==> src/rtl/conv_ctrl_pkg.sv <==
// Shared state encoding, default widths and the lowest-set-bit helper for the
// convolution address controller.
package conv_ctrl_pkg;

    localparam int DEF_NB_ADDRESS   = 10;
    localparam int DEF_NB_IMAGE     = 10;
    localparam int DEF_N_CONV       = 4;
    localparam int DEF_CONV_LATENCY = 6;
    localparam int DEF_NB_SEL       = 2;

    typedef enum logic [2:0] {
        ST_IDLE = 3'd0,
        ST_LOAD = 3'd1,
        ST_PROC = 3'd2,
        ST_DONE = 3'd3,
        ST_READ = 3'd4
    } state_t;

    // Index of the lowest set bit; 0 when the mask is empty.
    function automatic int lowest_set_index(input logic [31:0] mask);
        int idx;
        idx = 0;
        for (int i = 31; i >= 0; i--) begin
            if (mask[i]) begin
                idx = i;
            end
        end
        return idx;
    endfunction

endpackage

==> src/rtl/conv_addr_ctrl_if.sv <==
// Host-side bundle of the convolution address controller: block length,
// phase requests, data strobe, and the address/enable/status outputs.
interface conv_addr_ctrl_if #(
    parameter int NB_ADDRESS = 10,
    parameter int NB_IMAGE   = 10,
    parameter int N_CONV     = 4,
    parameter int NB_SEL     = 2
) ();

    logic [NB_IMAGE-1:0]   i_imgLength;
    logic                  i_load;
    logic                  i_SoP;
    logic                  i_valid;

    logic [NB_ADDRESS-1:0] o_writeAdd;
    logic [NB_ADDRESS-1:0] o_readAdd;
    logic                  o_wrEn;
    logic                  o_convValid;
    logic                  o_EoP;
    logic [N_CONV-1:0]     o_pending;
    logic [NB_SEL-1:0]     o_readSel;
    logic                  o_changeBlock;
    logic                  o_busy;

    // Host side: drives requests, observes addresses and status.
    modport master (
        output i_imgLength, i_load, i_SoP, i_valid,
        input  o_writeAdd, o_readAdd, o_wrEn, o_convValid, o_EoP,
        input  o_pending, o_readSel, o_changeBlock, o_busy
    );

    // Controller side.
    modport slave (
        input  i_imgLength, i_load, i_SoP, i_valid,
        output o_writeAdd, o_readAdd, o_wrEn, o_convValid, o_EoP,
        output o_pending, o_readSel, o_changeBlock, o_busy
    );

endinterface

==> src/rtl/conv_lsb_sel.sv <==
// Combinational priority encoder: picks the lowest pending convolver channel
// to drain and flags whether any channel is pending at all.
module conv_lsb_sel
    import conv_ctrl_pkg::*;
#(
    parameter int N_CONV = DEF_N_CONV,
    parameter int NB_SEL = DEF_NB_SEL
) (
    input  logic [N_CONV-1:0] mask,
    output logic [NB_SEL-1:0] sel,
    output logic              any
);

    logic [31:0] mask_wide;

    assign mask_wide = 32'(mask);
    assign sel       = NB_SEL'(lowest_set_index(mask_wide));
    assign any       = |mask;

endmodule

==> src/rtl/conv_addr_ctrl.sv <==
// Address/sequence controller for the 2D-convolution datapath: LOAD, PROC and
// READ phases. Define CONV_STALL_EN to make PROC advance only on i_valid cycles.
module conv_addr_ctrl
    import conv_ctrl_pkg::*;
#(
    parameter int NB_ADDRESS   = DEF_NB_ADDRESS,
    parameter int NB_IMAGE     = DEF_NB_IMAGE,
    parameter int N_CONV       = DEF_N_CONV,
    parameter int CONV_LATENCY = DEF_CONV_LATENCY,
    parameter int NB_SEL       = DEF_NB_SEL
) (
    input  logic            i_CLK,
    input  logic            i_reset,
    conv_addr_ctrl_if.slave bus
);

    localparam int                NB_LAT  = $clog2(CONV_LATENCY + 1);
    localparam logic [NB_LAT-1:0] LAT_MAX = NB_LAT'(CONV_LATENCY);

    state_t                state_reg, state_next;
    logic [NB_ADDRESS-1:0] rd_reg, rd_next;
    logic [NB_ADDRESS-1:0] wr_reg, wr_next;
    logic [NB_LAT-1:0]     lat_reg, lat_next;
    logic [N_CONV-1:0]     pending_reg, pending_next;
    logic                  valid_prev_reg;

    logic [N_CONV-1:0]     pending_clr;
    logic [NB_SEL-1:0]     sel;
    logic                  any_pending;
    logic [NB_ADDRESS-1:0] last_addr;
    logic                  valid_edge;
    logic                  proc_step;
    logic                  lat_done;
    logic                  at_last_rd;
    logic                  at_last_wr;
    logic                  block_end;
    logic                  read_end;

    assign last_addr  = NB_ADDRESS'(bus.i_imgLength);
    assign valid_edge = bus.i_valid & ~valid_prev_reg;
    assign lat_done   = (lat_reg == LAT_MAX);
    assign at_last_rd = (rd_reg == last_addr);
    assign at_last_wr = (wr_reg == last_addr);

`ifdef CONV_STALL_EN
    assign proc_step = bus.i_valid;
`else
    assign proc_step = 1'b1;
`endif

    // LOAD and READ blocks both end on the valid edge that hits the last address.
    assign block_end = ((state_reg == ST_LOAD) || (state_reg == ST_READ))
                       && valid_edge && at_last_rd;
    assign read_end  = (state_reg == ST_READ) && valid_edge && at_last_rd;

    conv_lsb_sel #(
        .N_CONV (N_CONV),
        .NB_SEL (NB_SEL)
    ) u_lsb_sel (
        .mask (pending_reg),
        .sel  (sel),
        .any  (any_pending)
    );

    // The channel being drained is cleared only when its READ block completes.
    for (genvar gi = 0; gi < N_CONV; gi++) begin : g_pending_clr
        assign pending_clr[gi] = read_end && (sel == NB_SEL'(gi));
    end

    always_ff @(posedge i_CLK or negedge i_reset) begin
        if (!i_reset) begin
            state_reg      <= ST_IDLE;
            rd_reg         <= '0;
            wr_reg         <= '0;
            lat_reg        <= '0;
            pending_reg    <= '0;
            valid_prev_reg <= 1'b0;
        end else begin
            state_reg      <= state_next;
            rd_reg         <= rd_next;
            wr_reg         <= wr_next;
            lat_reg        <= lat_next;
            pending_reg    <= pending_next;
            valid_prev_reg <= bus.i_valid;
        end
    end

    always_comb begin
        state_next   = state_reg;
        rd_next      = rd_reg;
        wr_next      = wr_reg;
        lat_next     = lat_reg;
        pending_next = pending_reg & ~pending_clr;

        case (state_reg)
            ST_IDLE: begin
                // Exactly one request may be honoured; conflicts leave IDLE untouched.
                if (bus.i_load && !bus.i_SoP && !any_pending) begin
                    state_next = ST_LOAD;
                    rd_next    = '0;
                end else if (!bus.i_load && bus.i_SoP && !any_pending) begin
                    state_next = ST_PROC;
                    rd_next    = '0;
                    wr_next    = '0;
                    lat_next   = '0;
                end else if (!bus.i_load && !bus.i_SoP && any_pending) begin
                    state_next = ST_READ;
                    rd_next    = '0;
                end
            end

            ST_LOAD, ST_READ: begin
                if (valid_edge) begin
                    if (at_last_rd) begin
                        state_next = ST_IDLE;
                    end else begin
                        rd_next = rd_reg + 1'b1;
                    end
                end
            end

            ST_PROC: begin
                if (proc_step) begin
                    if (!at_last_rd) begin
                        rd_next = rd_reg + 1'b1;
                    end
                    // The delay counter stands in for k-CONV_LATENCY; wr only moves once it saturates.
                    if (!lat_done) begin
                        lat_next = lat_reg + 1'b1;
                    end else if (at_last_wr) begin
                        state_next   = ST_DONE;
                        pending_next = '1;
                    end else begin
                        wr_next = wr_reg + 1'b1;
                    end
                end
            end

            ST_DONE: begin
                if (!bus.i_SoP) begin
                    state_next = ST_IDLE;
                end
            end

            default: begin
                state_next = ST_IDLE;
            end
        endcase
    end

    always_comb begin
        bus.o_writeAdd    = '0;
        bus.o_readAdd     = '0;
        bus.o_wrEn        = 1'b0;
        bus.o_convValid   = 1'b0;
        bus.o_changeBlock = block_end;
        bus.o_pending     = pending_reg;
        bus.o_EoP         = any_pending;
        bus.o_readSel     = sel;
        bus.o_busy        = (state_reg != ST_IDLE);

        case (state_reg)
            ST_LOAD, ST_READ: begin
                bus.o_writeAdd = rd_reg;
                bus.o_readAdd  = rd_reg;
            end
            ST_PROC: begin
                bus.o_convValid = proc_step;
                bus.o_wrEn      = proc_step & lat_done;
                bus.o_writeAdd  = wr_reg;
                bus.o_readAdd   = rd_reg;
            end
            default: begin
            end
        endcase
    end

endmodule
==> src/flat_wrapper.sv <==
// flat-port wrapper written by rule: the top's interface ports become plain ports
module conv_addr_ctrl_flat import conv_ctrl_pkg::*;
#(
    parameter int NB_ADDRESS   = DEF_NB_ADDRESS,
    parameter int NB_IMAGE     = DEF_NB_IMAGE,
    parameter int N_CONV       = DEF_N_CONV,
    parameter int CONV_LATENCY = DEF_CONV_LATENCY,
    parameter int NB_SEL       = DEF_NB_SEL
)
  (i_CLK, i_reset, bus_i_imgLength, bus_i_load, bus_i_SoP, bus_i_valid, bus_o_writeAdd, bus_o_readAdd, bus_o_wrEn, bus_o_convValid, bus_o_EoP, bus_o_pending, bus_o_readSel, bus_o_changeBlock, bus_o_busy);
  conv_addr_ctrl_if #(.NB_ADDRESS(NB_ADDRESS), .NB_IMAGE(NB_IMAGE), .N_CONV(N_CONV), .NB_SEL(NB_SEL)) bus_i ();
  input  logic i_CLK;
  input  logic i_reset;
  input wire logic [$bits(bus_i.i_imgLength)-1:0] bus_i_imgLength;
  input wire logic [$bits(bus_i.i_load)-1:0] bus_i_load;
  input wire logic [$bits(bus_i.i_SoP)-1:0] bus_i_SoP;
  input wire logic [$bits(bus_i.i_valid)-1:0] bus_i_valid;
  output wire logic [$bits(bus_i.o_writeAdd)-1:0] bus_o_writeAdd;
  output wire logic [$bits(bus_i.o_readAdd)-1:0] bus_o_readAdd;
  output wire logic [$bits(bus_i.o_wrEn)-1:0] bus_o_wrEn;
  output wire logic [$bits(bus_i.o_convValid)-1:0] bus_o_convValid;
  output wire logic [$bits(bus_i.o_EoP)-1:0] bus_o_EoP;
  output wire logic [$bits(bus_i.o_pending)-1:0] bus_o_pending;
  output wire logic [$bits(bus_i.o_readSel)-1:0] bus_o_readSel;
  output wire logic [$bits(bus_i.o_changeBlock)-1:0] bus_o_changeBlock;
  output wire logic [$bits(bus_i.o_busy)-1:0] bus_o_busy;
  assign bus_i.i_imgLength = bus_i_imgLength;
  assign bus_i.i_load = bus_i_load;
  assign bus_i.i_SoP = bus_i_SoP;
  assign bus_i.i_valid = bus_i_valid;
  assign bus_o_writeAdd = bus_i.o_writeAdd;
  assign bus_o_readAdd = bus_i.o_readAdd;
  assign bus_o_wrEn = bus_i.o_wrEn;
  assign bus_o_convValid = bus_i.o_convValid;
  assign bus_o_EoP = bus_i.o_EoP;
  assign bus_o_pending = bus_i.o_pending;
  assign bus_o_readSel = bus_i.o_readSel;
  assign bus_o_changeBlock = bus_i.o_changeBlock;
  assign bus_o_busy = bus_i.o_busy;
  conv_addr_ctrl #(.NB_ADDRESS(NB_ADDRESS), .NB_IMAGE(NB_IMAGE), .N_CONV(N_CONV), .CONV_LATENCY(CONV_LATENCY), .NB_SEL(NB_SEL)) u_core (.i_CLK(i_CLK), .i_reset(i_reset), .bus(bus_i));
endmodule
==> config.mk <==
export PLATFORM = ihp-sg13g2
export DESIGN_NAME = conv_addr_ctrl_flat
export DESIGN_NICKNAME = d
export VERILOG_FILES = /design/src/rtl/conv_ctrl_pkg.sv /design/src/rtl/conv_addr_ctrl_if.sv /design/src/rtl/conv_lsb_sel.sv /design/src/rtl/conv_addr_ctrl.sv /design/src/flat_wrapper.sv
export SDC_FILE = /design/constraint.sdc
export NUM_CORES = 1
export LEC_CHECK = 0
export BUFFER_PORTS_ARGS = -buffer_cell sg13g2_buf_2
export CAP_MARGIN = 25
export CELL_PAD_IN_SITES_DETAIL_PLACEMENT = 1
export CELL_PAD_IN_SITES_GLOBAL_PLACEMENT = 1
export CORE_MARGIN = 18
export CORE_UTILIZATION = 44
export CTS_CLUSTER_SIZE = 8
export DETAILED_ROUTE_END_ITERATION = 12
export HOLD_SLACK_MARGIN = 0.03
export PLACE_DENSITY = 0.85
export SLEW_MARGIN = 10
export SYNTH_ARGS = -nofsm -noshare
export SYNTH_HDL_FRONTEND = slang
export SYNTH_SLANG_ARGS = --single-unit
==> constraint.sdc <==
create_clock -name i_CLK -period 1.7 [get_ports i_CLK]
set_clock_uncertainty 0.1 [all_clocks]
set_input_delay 0.085 -clock i_CLK [delete_from_list [all_inputs] [get_ports i_CLK]]
set_output_delay 0.085 -clock i_CLK [all_outputs]
set_load 0.03 [all_outputs]
== After elaboration in Yosys (flattened, before gate mapping) ==
Cells that the tools add are included.
W data, S select, Z words.

* Bits in registers: 31
* Input port bits: 15
* Output and inout port bits: 31
* Word-level logic and storage cells: 98

* Add/subtract/negate cells: 3
* Equality and inequality tests: 20
* Muxes and demuxes: 35
* Bitwise operators: 4
* Reduce and logical (&&, ||, !) cells: 30

{| class="wikitable"
|+ Operators with widths
! cell !! count
|-
| $mux W10 || 10
|-
| $pmux W10 S2 || 2
|-
| $mux W3 || 11
|-
| $pmux W10 S3 || 1
|-
| $add A10 B1 Y10 const B || 2
|-
| $eq A10 B10 Y1 || 2
|-
| $logic_and A1 B1 Y1 || 14
|-
| $mux W4 || 3
|-
| $pmux W3 S4 || 1
|-
| $ne A2 B1 Y1 const B || 5
|-
| $mux W2 || 4
|-
| $ne A2 B2 Y1 const B || 4
|-
| $eq A3 B2 Y1 const B || 2
|-
| $eq A3 B3 Y1 const B || 2
|-
| $pmux W3 S2 || 1
|-
| $reduce_and A6 Y1 || 1
|-
| $reduce_bool A3 Y1 || 2
|-
| $reduce_and A5 Y1 || 1
|-
| $and A4 B4 Y4 || 1
|-
| $eq A2 B2 Y1 const B || 2
|-
| $ne A4 B1 Y1 const B || 1
|-
| $not A4 Y4 || 1
|-
| $reduce_and A4 Y1 || 1
|-
| $reduce_or A4 Y1 || 1
|-
| 14 further kinds || 17
|}

== Logic depth before layout (Yosys ltp) ==
Gate-level depths: netlist (run 1).

* Word-level depth: 11
* Mapped depth: 11
* Depth with buffers taken out: 9

== By module ==
A second synthesis (run 1) with hierarchy kept.

* Cell total of the unflattened synthesis: 287
* Area, all modules: 4043.4 um^2

{| class="wikitable"
|+ By module, submodules not included
! module !! instances !! cells each !! area each (um^2) !! seq. area each (um^2)
|-
| conv_addr_ctrl || 1 || 281 || 3981.7 || 1518.7
|-
| conv_lsb_sel || 1 || 6 || 61.7 || 0.0
|}

== Worst setup path before layout (run 1) ==
Ideal clock, no wire load.

* Kind: register to register
* Start point: register u_core.state_reg[0]
* End point: register u_core.rd_reg[0]
* Setup time: 0.127 ns
* Arrival time: 1.215 ns
* Data required time: 1.473 ns
* Slack: 0.258 ns
* Stages on the path, launching flop included: 11
* Path buffers: 1
* Period minus slack after synthesis: 1.442 ns
* Cell sequence: dfrbpq_1 inv_1 nand2_1 nor2_2 inv_1 a21oi_1 a22oi_1 and2_1 or3_1 buf_4 o21ai_1

* Word-level cells in the longest chain between the ends: 4
* Elaborated cells between the ends (all ways): 10
* Classes of those cells: eq/ne: 5; mux: 1; reduce/logical: 4

{| class="wikitable"
|+ RTL lines
! item !! RTL line !! RTL
|-
| from (decl) || conv_addr_ctrl.sv:20 || <nowiki>state_t state_reg, state_next;</nowiki>
|-
| from (signal assigned) || conv_addr_ctrl.sv:79 || <nowiki>state_reg <= state_next;</nowiki>
|-
| $eq A3 B3 Y1 or $eq A3 B1 Y1 (tied branches) || conv_addr_ctrl.sv:95 || <nowiki>case (state_reg)</nowiki>
|-
| $reduce_or A2 Y1 || conv_addr_ctrl.sv:95 ||
|-
| $ne A2 B1 Y1 (no source line) or $reduce_bool A3 Y1 (tied branches) || n/a ||
|-
| $reduce_and A3 Y1 (no source line) || n/a ||
|-
| to (signal assigned) || conv_addr_ctrl.sv:80 || <nowiki>rd_reg <= rd_next;</nowiki>
|-
| to (decl) || conv_addr_ctrl.sv:21 || <nowiki>logic [NB_ADDRESS-1:0] rd_reg, rd_next;</nowiki>
|}

Parallel ways exist; a longest one is shown, timed or not.
A chain may end at the register's enable or synchronous reset.

== Final worst setup path (run 1) ==
* Start point: register u_core.rd_reg[0]
* End point: register u_core.rd_reg[5]

* Word-level cells in the longest chain between the ends: 4
* Elaborated cells between the ends (all ways): 5
* Classes of those cells: add/sub: 1; eq/ne: 1; mux: 3

{| class="wikitable"
|+ RTL lines
! item !! RTL line !! RTL
|-
| $add A10 B1 Y10 or $eq A10 B10 Y1 (tied branches) || conv_addr_ctrl.sv:117, conv_addr_ctrl.sv:125, conv_addr_ctrl.sv:42 ||
|-
| $mux W10 * || conv_addr_ctrl.sv:114, conv_addr_ctrl.sv:124 ||
|-
| $mux W10 || conv_addr_ctrl.sv:113 || <nowiki>if (valid_edge) begin</nowiki>
|-
| $pmux W10 S3 * || conv_addr_ctrl.sv:95 ||
|}

Every way passes the cells marked *; elsewhere a longest branch is shown, timed or not. The select of a mux whose other input is x is not followed.

==> results of run 1 <==
-- repair_timing --
action                     in CTS  in global routing
setup buffers                   0                  3
hold endpoints to repair        7                  0
setup endpoints to repair       0                  9
gates resized for setup         0                  3
hold buffers                    3                  0
-- worst max-delay path, stage by stage (launching register included) --
cell and delay (ns):
dfrbpq_1 0.23, xnor2_1 0.12, nand4_1 0.15, nor4_2 0.23, buf_1 0.14, nor2_1 0.04, or3_1 0.20, buf_2 0.15
a22oi_1 0.10
-- cell usage after synthesis (9+ instances only) --
master / instances / area, um2
a21oi_1: 15 / 136
a22oi_1: 21 / 228
and2_1: 14 / 127
buf_1: 9 / 65.3
dfrbpq_1: 31 / 1520
inv_1: 19 / 103
nand2_1: 31 / 225
nand3_1: 14 / 127
nand4_1: 10 / 109
nor2_1: 13 / 94.3
nor2b_1: 12 / 109
o21ai_1: 27 / 245
xnor2_1: 14 / 203
xor2_1: 15 / 218
-- cell type report --
cell class	instances	area, um2
clock buffers	9	131
clock inverters	1	5.44
fillers	663	4210
inverters	20	111
multi-input cells	219	2250
flip-flops and latches	31	1520
repair buffers	88	751
-- stage by stage --
stage / setup WS, ns / hold WS (ns)
final: 0.107 / 0.169
after global routing: -0.0258 / 0.189
after CTS: 0.00791 / 0.158
after detailed placement: 0.136 / 0.0846
after global placement: 0.167 / 0.0822
after floorplan: 0.258 / 0.0172
-- cell families after synthesis --
group | count (synthesis)
and+or+nand+nor | 124
AOI/OAI and AO/OA | 65
buffers and inverters | 34
DFF | 31
xor gates and xnor gates | 29
muxes | 1
-- per-layer routing --
layer | global-route usage | vias up | wire length (um) | part of all wire
Metal5 | 0 | - | 0 | 0
Metal4 | 0.00193 | 0 | 327 | 0.033
Metal3 | 0.116 | 52 | 4170 | 0.42
Metal2 | 0.215 | 1079 | 5330 | 0.54
Metal1 | - | 1180 | - | -
-- path summary, 6_finish.rpt --
check                                   from             endpoint  cells past startpoint
max                         u_core.rd_reg[0]     u_core.rd_reg[5]                      8
min                               bus_i_load  u_core.state_reg[2]                      5
max reg2reg                 u_core.rd_reg[0]     u_core.rd_reg[5]                      8
min reg2reg                u_core.lat_reg[0]    u_core.lat_reg[0]                      1
max in group asynchronous            i_reset     u_core.wr_reg[3]                      4
min in group asynchronous            i_reset  u_core.state_reg[2]                      2
-- power by group through the flow --
stage	combinational, mW	clock, mW	sequential, mW
floorplan	0.830	0	1.23
finish	1.22	0.382	1.23
CTS	1.21	0.389	1.23
global placement	1.16	0	1.24
global route	1.33	0.426	1.24
detailed placement	1.20	0	1.24
==> impl_summary.log, run 1 <==
[metrics] Final Net Count: between 300 and 400
[metrics] flip-flop and latch count after synthesis: 31
[metrics] Hold Path Class: input pin to flip-flop
[metrics] Top FF cell, synth: dfrbpq_1
[metrics] pwr/cell area: between 500 and 600 nW/um2
[metrics] initial DRC count: 143
[metrics] commonest cells after routing, fill and taps aside: 47 x buf_2, 38 x buf_1, 31 x nand2_1, 31 x dfrbpq_1, 27 x o21ai_1
[metrics] area of placed instances: approximately 4600 um2
[metrics] average routed wire per standard cell: 26.7 um
[metrics] switching share of power: 0.381
[metrics] clock tree from TritonCTS: built
[metrics] final cell count without fillers: around 370
[metrics] full die area: approximately 17000 um2
[metrics] share of the synthesized netlist area taken by xor and xnor gates: 0.105
[metrics] layout cell share with drive strength beyond 1: 0.174
[metrics] number of slew-limit violations in the final report: 0
[metrics] floorplan die height: around 130 um
[metrics] startpoint class of the critical path: flip-flop
[metrics] Well-Tap Cells: 0
[metrics] maximum fanout count along the critical path: 7
[metrics] worst rel slew slack: 0.884
[metrics] highest ir drop seen on vdd: between 6 and 7 mV
[metrics] number of instances in the synthesized netlist: approximately 280
[metrics] # placed instances: roughly 350
[metrics] Detail Placement HPWL: ~7600 um
[metrics] Synth Cell Area: approximately 4000 um2
[metrics] core region area: ~9000 um2
[metrics] post-route fraction of the period consumed by the critical path: 0.937
[metrics] Clk pin slew, worst setup/hold paths: roughly 0.040 ns
[metrics] Fmax achieved: between 600 and 700 MHz
[metrics] Static Leak: approximately 250 nW
[metrics] crit path time final: 1.59 ns
[metrics] number of standard-cell rows in the floorplan: 25
[metrics] pins over their fanout limit: 0
[metrics] number of iterations in the first detailed-routing pass: 4
[metrics] clock root buffer: buf_4
[metrics] hold violation count in the final report: 0
[metrics] Worst Max-Slew Pin Slew: around 0.29 ns
[metrics] register-to-register setup slack: around 0.11 ns
[metrics] status: finished, final reports clean
[metrics] last weighted congestion value of the routability-driven placer: 0.519
[metrics] vias per inst: 6.28
[metrics] horizontal die dimension: around 130 um
[metrics] insertion delay to the later sink of the worst-skew pair: approximately 0.23 ns
[metrics] Sw Pwr: about 1.1 mW
[metrics] global router's overall resource usage: 0.0797
[metrics] library cells used by synthesis: 32
[metrics] CP Data Arrival Time: between 1.5 and 2 ns
[metrics] internal power contribution: about 1.8 mW
[metrics] max-capacitance violation count: 0
[metrics] initial antenna violation count: 0
[metrics] total nets after synthesis: approximately 300
[metrics] number of buffers created by CTS: 9
[metrics] most frequent standard cell in the layout excluding fill and tap cells: buf_2
[metrics] DRT Wirelength: a little under 10000 um
[metrics] critical path class: flip-flop to flip-flop
[metrics] share of synthesized area spent on multiplexers: 0.00451
[metrics] total number of clock tree sinks: 31
[metrics] overall power of the completed layout: roughly 2.8 mW
[metrics] Required @ worst endpoint: 1.69 ns
[metrics] Clk network pwr share: 0.135
[metrics] number of port buffers: 45
[metrics] count of pins on the block boundary: 46
[metrics] Seq/Total Area, Yosys: 0.378
[metrics] Logic pwr share: 0.429
[metrics] complex-gate fraction of the synthesized area: 0.159
[metrics] Yosys warning total: 1
[metrics] global-route wire length before repair: roughly 16000 um
[metrics] Area growth syn-to-layout: 18.5%
[metrics] crit path capture type: flip-flop
[metrics] vias in the first global route: 2384
[metrics] setup TNS after final layout: 0 ns
[metrics] register share of total power: 0.436
[metrics] final design instance area without fill: 4770 um2
[metrics] H-tree lvl count: 3
[metrics] # setup viols final: 0
[metrics] utilization after layout: 0.531
[metrics] starting density of the core: 0.448
[metrics] Clock Path Buffers: 2
[metrics] # diodes: 0
[metrics] DRC viols: 0
[metrics] antenna viol nets, final: 0
[metrics] dominant combinational cell family by area after synthesis: simple AND/OR/NAND/NOR gates
[metrics] total via count in the routed design: roughly 2300
[metrics] largest net degree at the start of global routing: 9
[metrics] mean instance size in the synthesized netlist: around 14 um2
[metrics] overall overflow remaining after global route: 0
[metrics] synthesized-area fraction occupied by and/or/nand/nor cells: 0.291
No activity file was read; power rests on OpenSTA's default activity.
==> run 2: changes to the inputs <==
--- a/config.mk
+++ b/config.mk
@@ -5,7 +5,7 @@
 export SDC_FILE = /design/constraint.sdc
 export NUM_CORES = 1
 export LEC_CHECK = 0
-export BUFFER_PORTS_ARGS = -buffer_cell sg13g2_buf_2
+export BUFFER_PORTS_ARGS = -buffer_cell sg13g2_buf_4
 export CAP_MARGIN = 25
 export CELL_PAD_IN_SITES_DETAIL_PLACEMENT = 1
 export CELL_PAD_IN_SITES_GLOBAL_PLACEMENT = 1
==> impl_summary.log, run 2 (synthesized netlist as in run 1, its figures left out) <==
[metrics] max-capacitance violation count: 0
[metrics] vias in the first global route: around 2400
[metrics] Clk pin slew, worst setup/hold paths: 0.04 ns
[metrics] Hold Path Class: input pin to flip-flop
[metrics] maximum fanout count along the critical path: 7
[metrics] count of pins on the block boundary: 46
[metrics] critical path class: flip-flop to flip-flop
[metrics] # placed instances: between 300 and 400
[metrics] utilization after layout: 0.561
[metrics] crit path time final: roughly 1.6 ns
[metrics] pwr/cell area: between 500 and 600 nW/um2
[metrics] final cell count without fillers: roughly 370
[metrics] total length of routed Metal4 wires: ~500 um
[metrics] Fmax achieved: 636 MHz
[metrics] layout cell share with drive strength beyond 1: 0.173
[metrics] Static Leak: ~240 nW
[metrics] total via count in the routed design: ~2400
[metrics] last weighted congestion value of the routability-driven placer: between 0.5 and 0.6
[metrics] number of iterations in the first detailed-routing pass: 4
[metrics] Metal3 routed wirelength: 4400 um
[metrics] vias per inst: 6.36
[metrics] DRC viols: 0
[metrics] # diodes: 0
[metrics] Layout fillers: ~640
[metrics] hold violation count in the final report: 0
[metrics] startpoint class of the critical path: flip-flop
[metrics] highest ir drop seen on vdd: around 4.3 mV
[metrics] most frequent standard cell in the layout excluding fill and tap cells: buf_4
[metrics] pins over their fanout limit: 0
[metrics] antenna viol nets, final: 0
[metrics] post-route fraction of the period consumed by the critical path: 0.924
[metrics] Detail Placement HPWL: about 8100 um
[metrics] insertion delay to the later sink of the worst-skew pair: between 0.2 and 0.25 ns
[metrics] # setup viols final: 0
[metrics] crit path capture type: flip-flop
[metrics] clock tree from TritonCTS: built
[metrics] Well-Tap Cells: 0
[metrics] total number of clock tree sinks: 31
[metrics] commonest cells after routing, fill and taps aside: 54 x buf_4, 41 x buf_1, 31 x nand2_1, 31 x dfrbpq_1, 27 x o21ai_1
[metrics] horizontal die dimension: about 130 um
[metrics] initial DRC count: 146
[metrics] clock root buffer: buf_4
[metrics] number of port buffers: 45
[metrics] Final Net Count: between 300 and 400
[metrics] largest net degree at the start of global routing: 9
[metrics] number of slew-limit violations in the final report: 0
[metrics] average routed wire per standard cell: about 28 um
[metrics] Worst Max-Slew Pin Slew: a little under 0.3 ns
[metrics] overall overflow remaining after global route: 0
[metrics] core region area: 8980 um2
[metrics] minimum setup slack in the final design: 0.128 ns
[metrics] number of buffers created by CTS: 9
[metrics] setup TNS after final layout: 0 ns
[metrics] initial antenna violation count: 0
[metrics] worst slack after detailed placement: around 0.089 ns
[metrics] global-route wire length before repair: roughly 16000 um
[metrics] CP Data Arrival Time: 1.57 ns
[metrics] Area growth syn-to-layout: 25.2%
[metrics] global router's overall resource usage: 0.0836
[metrics] Clock Path Buffers: 2
[metrics] final-layout worst hold slack: 0.174 ns
[metrics] worst rel slew slack: 0.885
[metrics] floorplan die height: 132 um
[metrics] unrepaired setup endpoints after global routing: no
[metrics] number of standard-cell rows in the floorplan: 25
[metrics] status: finished, final reports clean
[metrics] Metal2 WL: 5430 um
[metrics] DRT Wirelength: 10300 um
[metrics] starting density of the core: 0.448
[metrics] Required @ worst endpoint: ~1.7 ns
[metrics] H-tree lvl count: 3
[metrics] full die area: between 15000 and 20000 um2
run 2: area by class of cell:
type | count | area [um2] | area share
flip-flops and latches | 31 | 1520 | 0.302
repair buffers | 91 | 1020 | 0.202
clock buffers | 9 | 131 | 0.0259
inverters | 20 | 111 | 0.0220
clock inverters | 1 | 5.44 | 0.00108
multi-input cells | 219 | 2250 | 0.447
run 2: path summary, 6_finish.rpt:
check                                   from                 endpoint  slack, ns  cells after the start
setup / recovery            u_core.rd_reg[9]         u_core.rd_reg[0]       0.13                      9
hold / removal                    bus_i_load      u_core.state_reg[1]       0.17                      5
setup reg to reg            u_core.rd_reg[9]         u_core.rd_reg[0]       0.13                      9
hold reg to reg            u_core.lat_reg[0]        u_core.lat_reg[0]       0.25                      1
max in group asynchronous            i_reset  u_core.bus.o_pending[3]       0.63                      4
min in group asynchronous            i_reset         u_core.rd_reg[7]       0.31                      2
run 2: through the flow:
stage | instance area [um2] | total power [mW]
finish | 5030 | 2.94
global route | 5030 | 3.11
global placement | 4810 | 2.51
CTS | 5000 | 2.94
detailed placement | 4810 | 2.55
floorplan | 4020 | 2.06
run 2: routing by layer:
metal	track usage	part of all wire	vias up
Metal2	0.229	0.53	1097
Metal5	0	0	-
Metal3	0.119	0.43	72
Metal4	0.00138	0.048	0
Metal1	-	-	1189
run 2: critical path, cell delays in order (launching register included):
cell      delay [ns]
dfrbpq_1        0.25
xnor2_1         0.13
nand4_1         0.14
nor4_2          0.11
buf_2           0.14
buf_1           0.09
a21oi_1         0.04
or3_1           0.20
buf_2           0.15
o21ai_1         0.09
run 2: power breakdown:
part | internal, mW | switching [mW]
clock network | 0.195 | 0.184
logic | 0.509 | 0.826
registers | 1.14 | 0.0820
total | 1.85 | 1.09
run 2: repair_timing:
item,CTS,global route
resized for setup,0,2
endpoints found under the setup margin,0,23
hold endpoints to repair,4,0
setup buffers,0,4
hold buffers,3,0
==> run 3: changes to the inputs <==
--- a/config.mk
+++ b/config.mk
@@ -5,14 +5,14 @@
 export SDC_FILE = /design/constraint.sdc
 export NUM_CORES = 1
 export LEC_CHECK = 0
-export BUFFER_PORTS_ARGS = -buffer_cell sg13g2_buf_4
 export CAP_MARGIN = 25
 export CELL_PAD_IN_SITES_DETAIL_PLACEMENT = 1
 export CELL_PAD_IN_SITES_GLOBAL_PLACEMENT = 1
 export CORE_MARGIN = 18
-export CORE_UTILIZATION = 44
+export CORE_UTILIZATION = 49
 export CTS_CLUSTER_SIZE = 8
 export DETAILED_ROUTE_END_ITERATION = 12
+export DONT_BUFFER_PORTS = 1
 export HOLD_SLACK_MARGIN = 0.03
 export PLACE_DENSITY = 0.85
 export SLEW_MARGIN = 10
==> impl_summary.log, run 3 (synthesized netlist as in run 1, its figures left out) <==
[metrics] number of buffers created by CTS: 9
[metrics] largest net degree at the start of global routing: 32
[metrics] total via count in the routed design: 2152
[metrics] status: finished, final reports clean
[metrics] CP Data Arrival Time: ~1.4 ns
[metrics] hold violation count in the final report: 0
[metrics] H-tree lvl count: 3
[metrics] Clock Path Buffers: 2
[metrics] clock root buffer: buf_4
[metrics] commonest cells after routing, fill and taps aside: 43 x buf_1, 31 x nand2_1, 31 x dfrbpq_1
[metrics] number of iterations in the first detailed-routing pass: 4
[metrics] Worst Max-Slew Pin Slew: 0.442 ns
[metrics] Logic pwr share: 0.408
[metrics] initial antenna violation count: 0
[metrics] DRT Wirelength: 9460 um
[metrics] initial DRC count: between 90 and 100
[metrics] # diodes: 0
[metrics] Clk pin slew, worst setup/hold paths: approximately 0.040 ns
[metrics] layout cell share with drive strength beyond 1: 0.0578
[metrics] overall power of the completed layout: 2.71 mW
[metrics] startpoint class of the critical path: flip-flop
[metrics] Critical-path top delay cell: o21ai_1
[metrics] switching share of power: 0.385
[metrics] Sw Pwr: about 1.0 mW
[metrics] maximum fanout count along the critical path: 8
[metrics] crit path time final: about 1.6 ns
[metrics] Hold Path Class: input pin to flip-flop
[metrics] # setup viols final: 0
[metrics] max-capacitance violation count: 0
[metrics] floorplan die height: ~130 um
[metrics] antenna viol nets, final: 0
[metrics] global-route wire length before repair: ~15000 um
[metrics] unrepaired setup endpoints after global routing: no
[metrics] number of slew-limit violations in the final report: 0
[metrics] critical path class: flip-flop to output pin
[metrics] Static Leak: 199 nW
[metrics] largest stage delay on the critical path: 0.36 ns
[metrics] setup TNS after final layout: 0 ns
[metrics] overall overflow remaining after global route: 0
[metrics] total number of clock tree sinks: 31
[metrics] highest ir drop seen on vdd: between 3 and 4 mV
[metrics] full die area: between 15000 and 20000 um2
[metrics] crit path capture type: output pin
[metrics] Required @ worst endpoint: between 1.5 and 2 ns
[metrics] insertion delay to the later sink of the worst-skew pair: about 0.22 ns
[metrics] count of pins on the block boundary: 46
[metrics] number of standard-cell rows in the floorplan: 23
[metrics] Fmax achieved: 622 MHz
[metrics] average routed wire per standard cell: about 29 um
[metrics] number of port buffers: 0
[metrics] Final Net Count: approximately 350
[metrics] post-route fraction of the period consumed by the critical path: 0.946
[metrics] vias per inst: about 6.5
[metrics] internal power contribution: 1.66 mW
[metrics] core region area: between 7000 and 8000 um2
[metrics] horizontal die dimension: 127 um
[metrics] cell breakdown of the critical path: nor2b_1 -> buf_1 -> a22oi_1 -> o21ai_1
[metrics] pwr/cell area: around 600 nW/um2
[metrics] global router's overall resource usage: 0.0830
[metrics] Well-Tap Cells: 0
[metrics] starting density of the core: 0.513
[metrics] clock tree from TritonCTS: built
[metrics] Area growth syn-to-layout: 9.43%
[metrics] Clk network pwr share: 0.140
[metrics] vias in the first global route: roughly 2200
[metrics] DRC viols: 0
[metrics] register share of total power: 0.452
[metrics] Detail Placement HPWL: roughly 7100 um
[metrics] pins over their fanout limit: 0
[metrics] last weighted congestion value of the routability-driven placer: about 0.49
[metrics] utilization after layout: 0.561
[metrics] worst rel slew slack: 0.824
[metrics] most frequent standard cell in the layout excluding fill and tap cells: buf_1
run 3: changes by cell type in the layout (fill, tap and decap cells not counted):
cell     change
nor2b_2      -1
nor2b_1      +1
buf_4       -45
buf_1        +2
buf_2        +1
run 3: routing by layer:
metal,vias to the layer above,track usage,wire (um)
Metal1,1100,-,-
Metal2,1000,0.220,4970
Metal3,52,0.124,4110
Metal4,0,0,379
Metal5,-,0,0
run 3: final timing paths:
path / slack (ns) / endpoint / start / depth (start not counted)
worst max-delay path: 0.09 / bus_o_writeAdd[1] / u_core.state_reg[0] / 4
worst min-delay path: 0.05 / u_core.state_reg[2] / bus_i_SoP / 4
worst max register to register: 0.11 / u_core.rd_reg[3] / u_core.state_reg[2] / 7
worst min register to register: 0.24 / u_core.lat_reg[2] / u_core.lat_reg[2] / 2
max in group asynchronous: 0.72 / u_core.bus.o_pending[0] / i_reset / 3
min in group asynchronous: 0.48 / u_core.wr_reg[8] / i_reset / 2
run 3: timing repair:
| item | in CTS | in global routing |
|---|---|---|
| setup endpoints to repair | 0 | 12 |
| hold buffers | 3 | 0 |
| gates resized for setup | 0 | 1 |
| endpoints found under the hold margin | 34 | 0 |
| setup buffers | 0 | 2 |
run 3: final cells by class:
| class | instances | area (um2) |
|---|---|---|
| fillers | 559 | 3440 |
| multi-input cells | 219 | 2250 |
| flip-flops and latches | 31 | 1520 |
| repair buffers | 49 | 388 |
| clock buffers | 9 | 131 |
| inverters | 20 | 111 |
| clock inverters | 1 | 5.44 |
run 3: worst max-delay path: cells and delay by family (launching register included):
| kind | cells | cell delay (ns) |
|---|---|---|
| flip-flops | 1 | 0.27 |
| AO/OA/AOI/OAI | 2 | 0.47 |
| AND/OR/NAND/NOR | 1 | 0.23 |
| buffers and inverters | 1 | 0.23 |
run 3: stage by stage:
stage | setup WS (ns) | std cells | instance area, um2 | hold slack [ns]
after floorplan | 0.258 | 284 | 4020 | 0.0172
after global placement | 0.192 | 309 | 4160 | 0.0177
after detailed placement | 0.148 | 309 | 4160 | 0.0177
after CTS | 0.0558 | 322 | 4350 | 0.0304
after global routing | 0.00191 | 329 | 4400 | 0.0716
final | 0.0926 | 329 | 4400 | 0.0474
run 3: power groups by stage:
stage          logic (mW)  clock network [mW]  registers (mW)
2_1_floorplan       0.830                   0            1.23
3_3_place_gp         1.04                   0            1.23
3_5_place_dp         1.07                   0            1.23
4_1_cts              1.09               0.390            1.22
5_1_grt              1.21               0.426            1.23
6_report             1.10               0.379            1.22
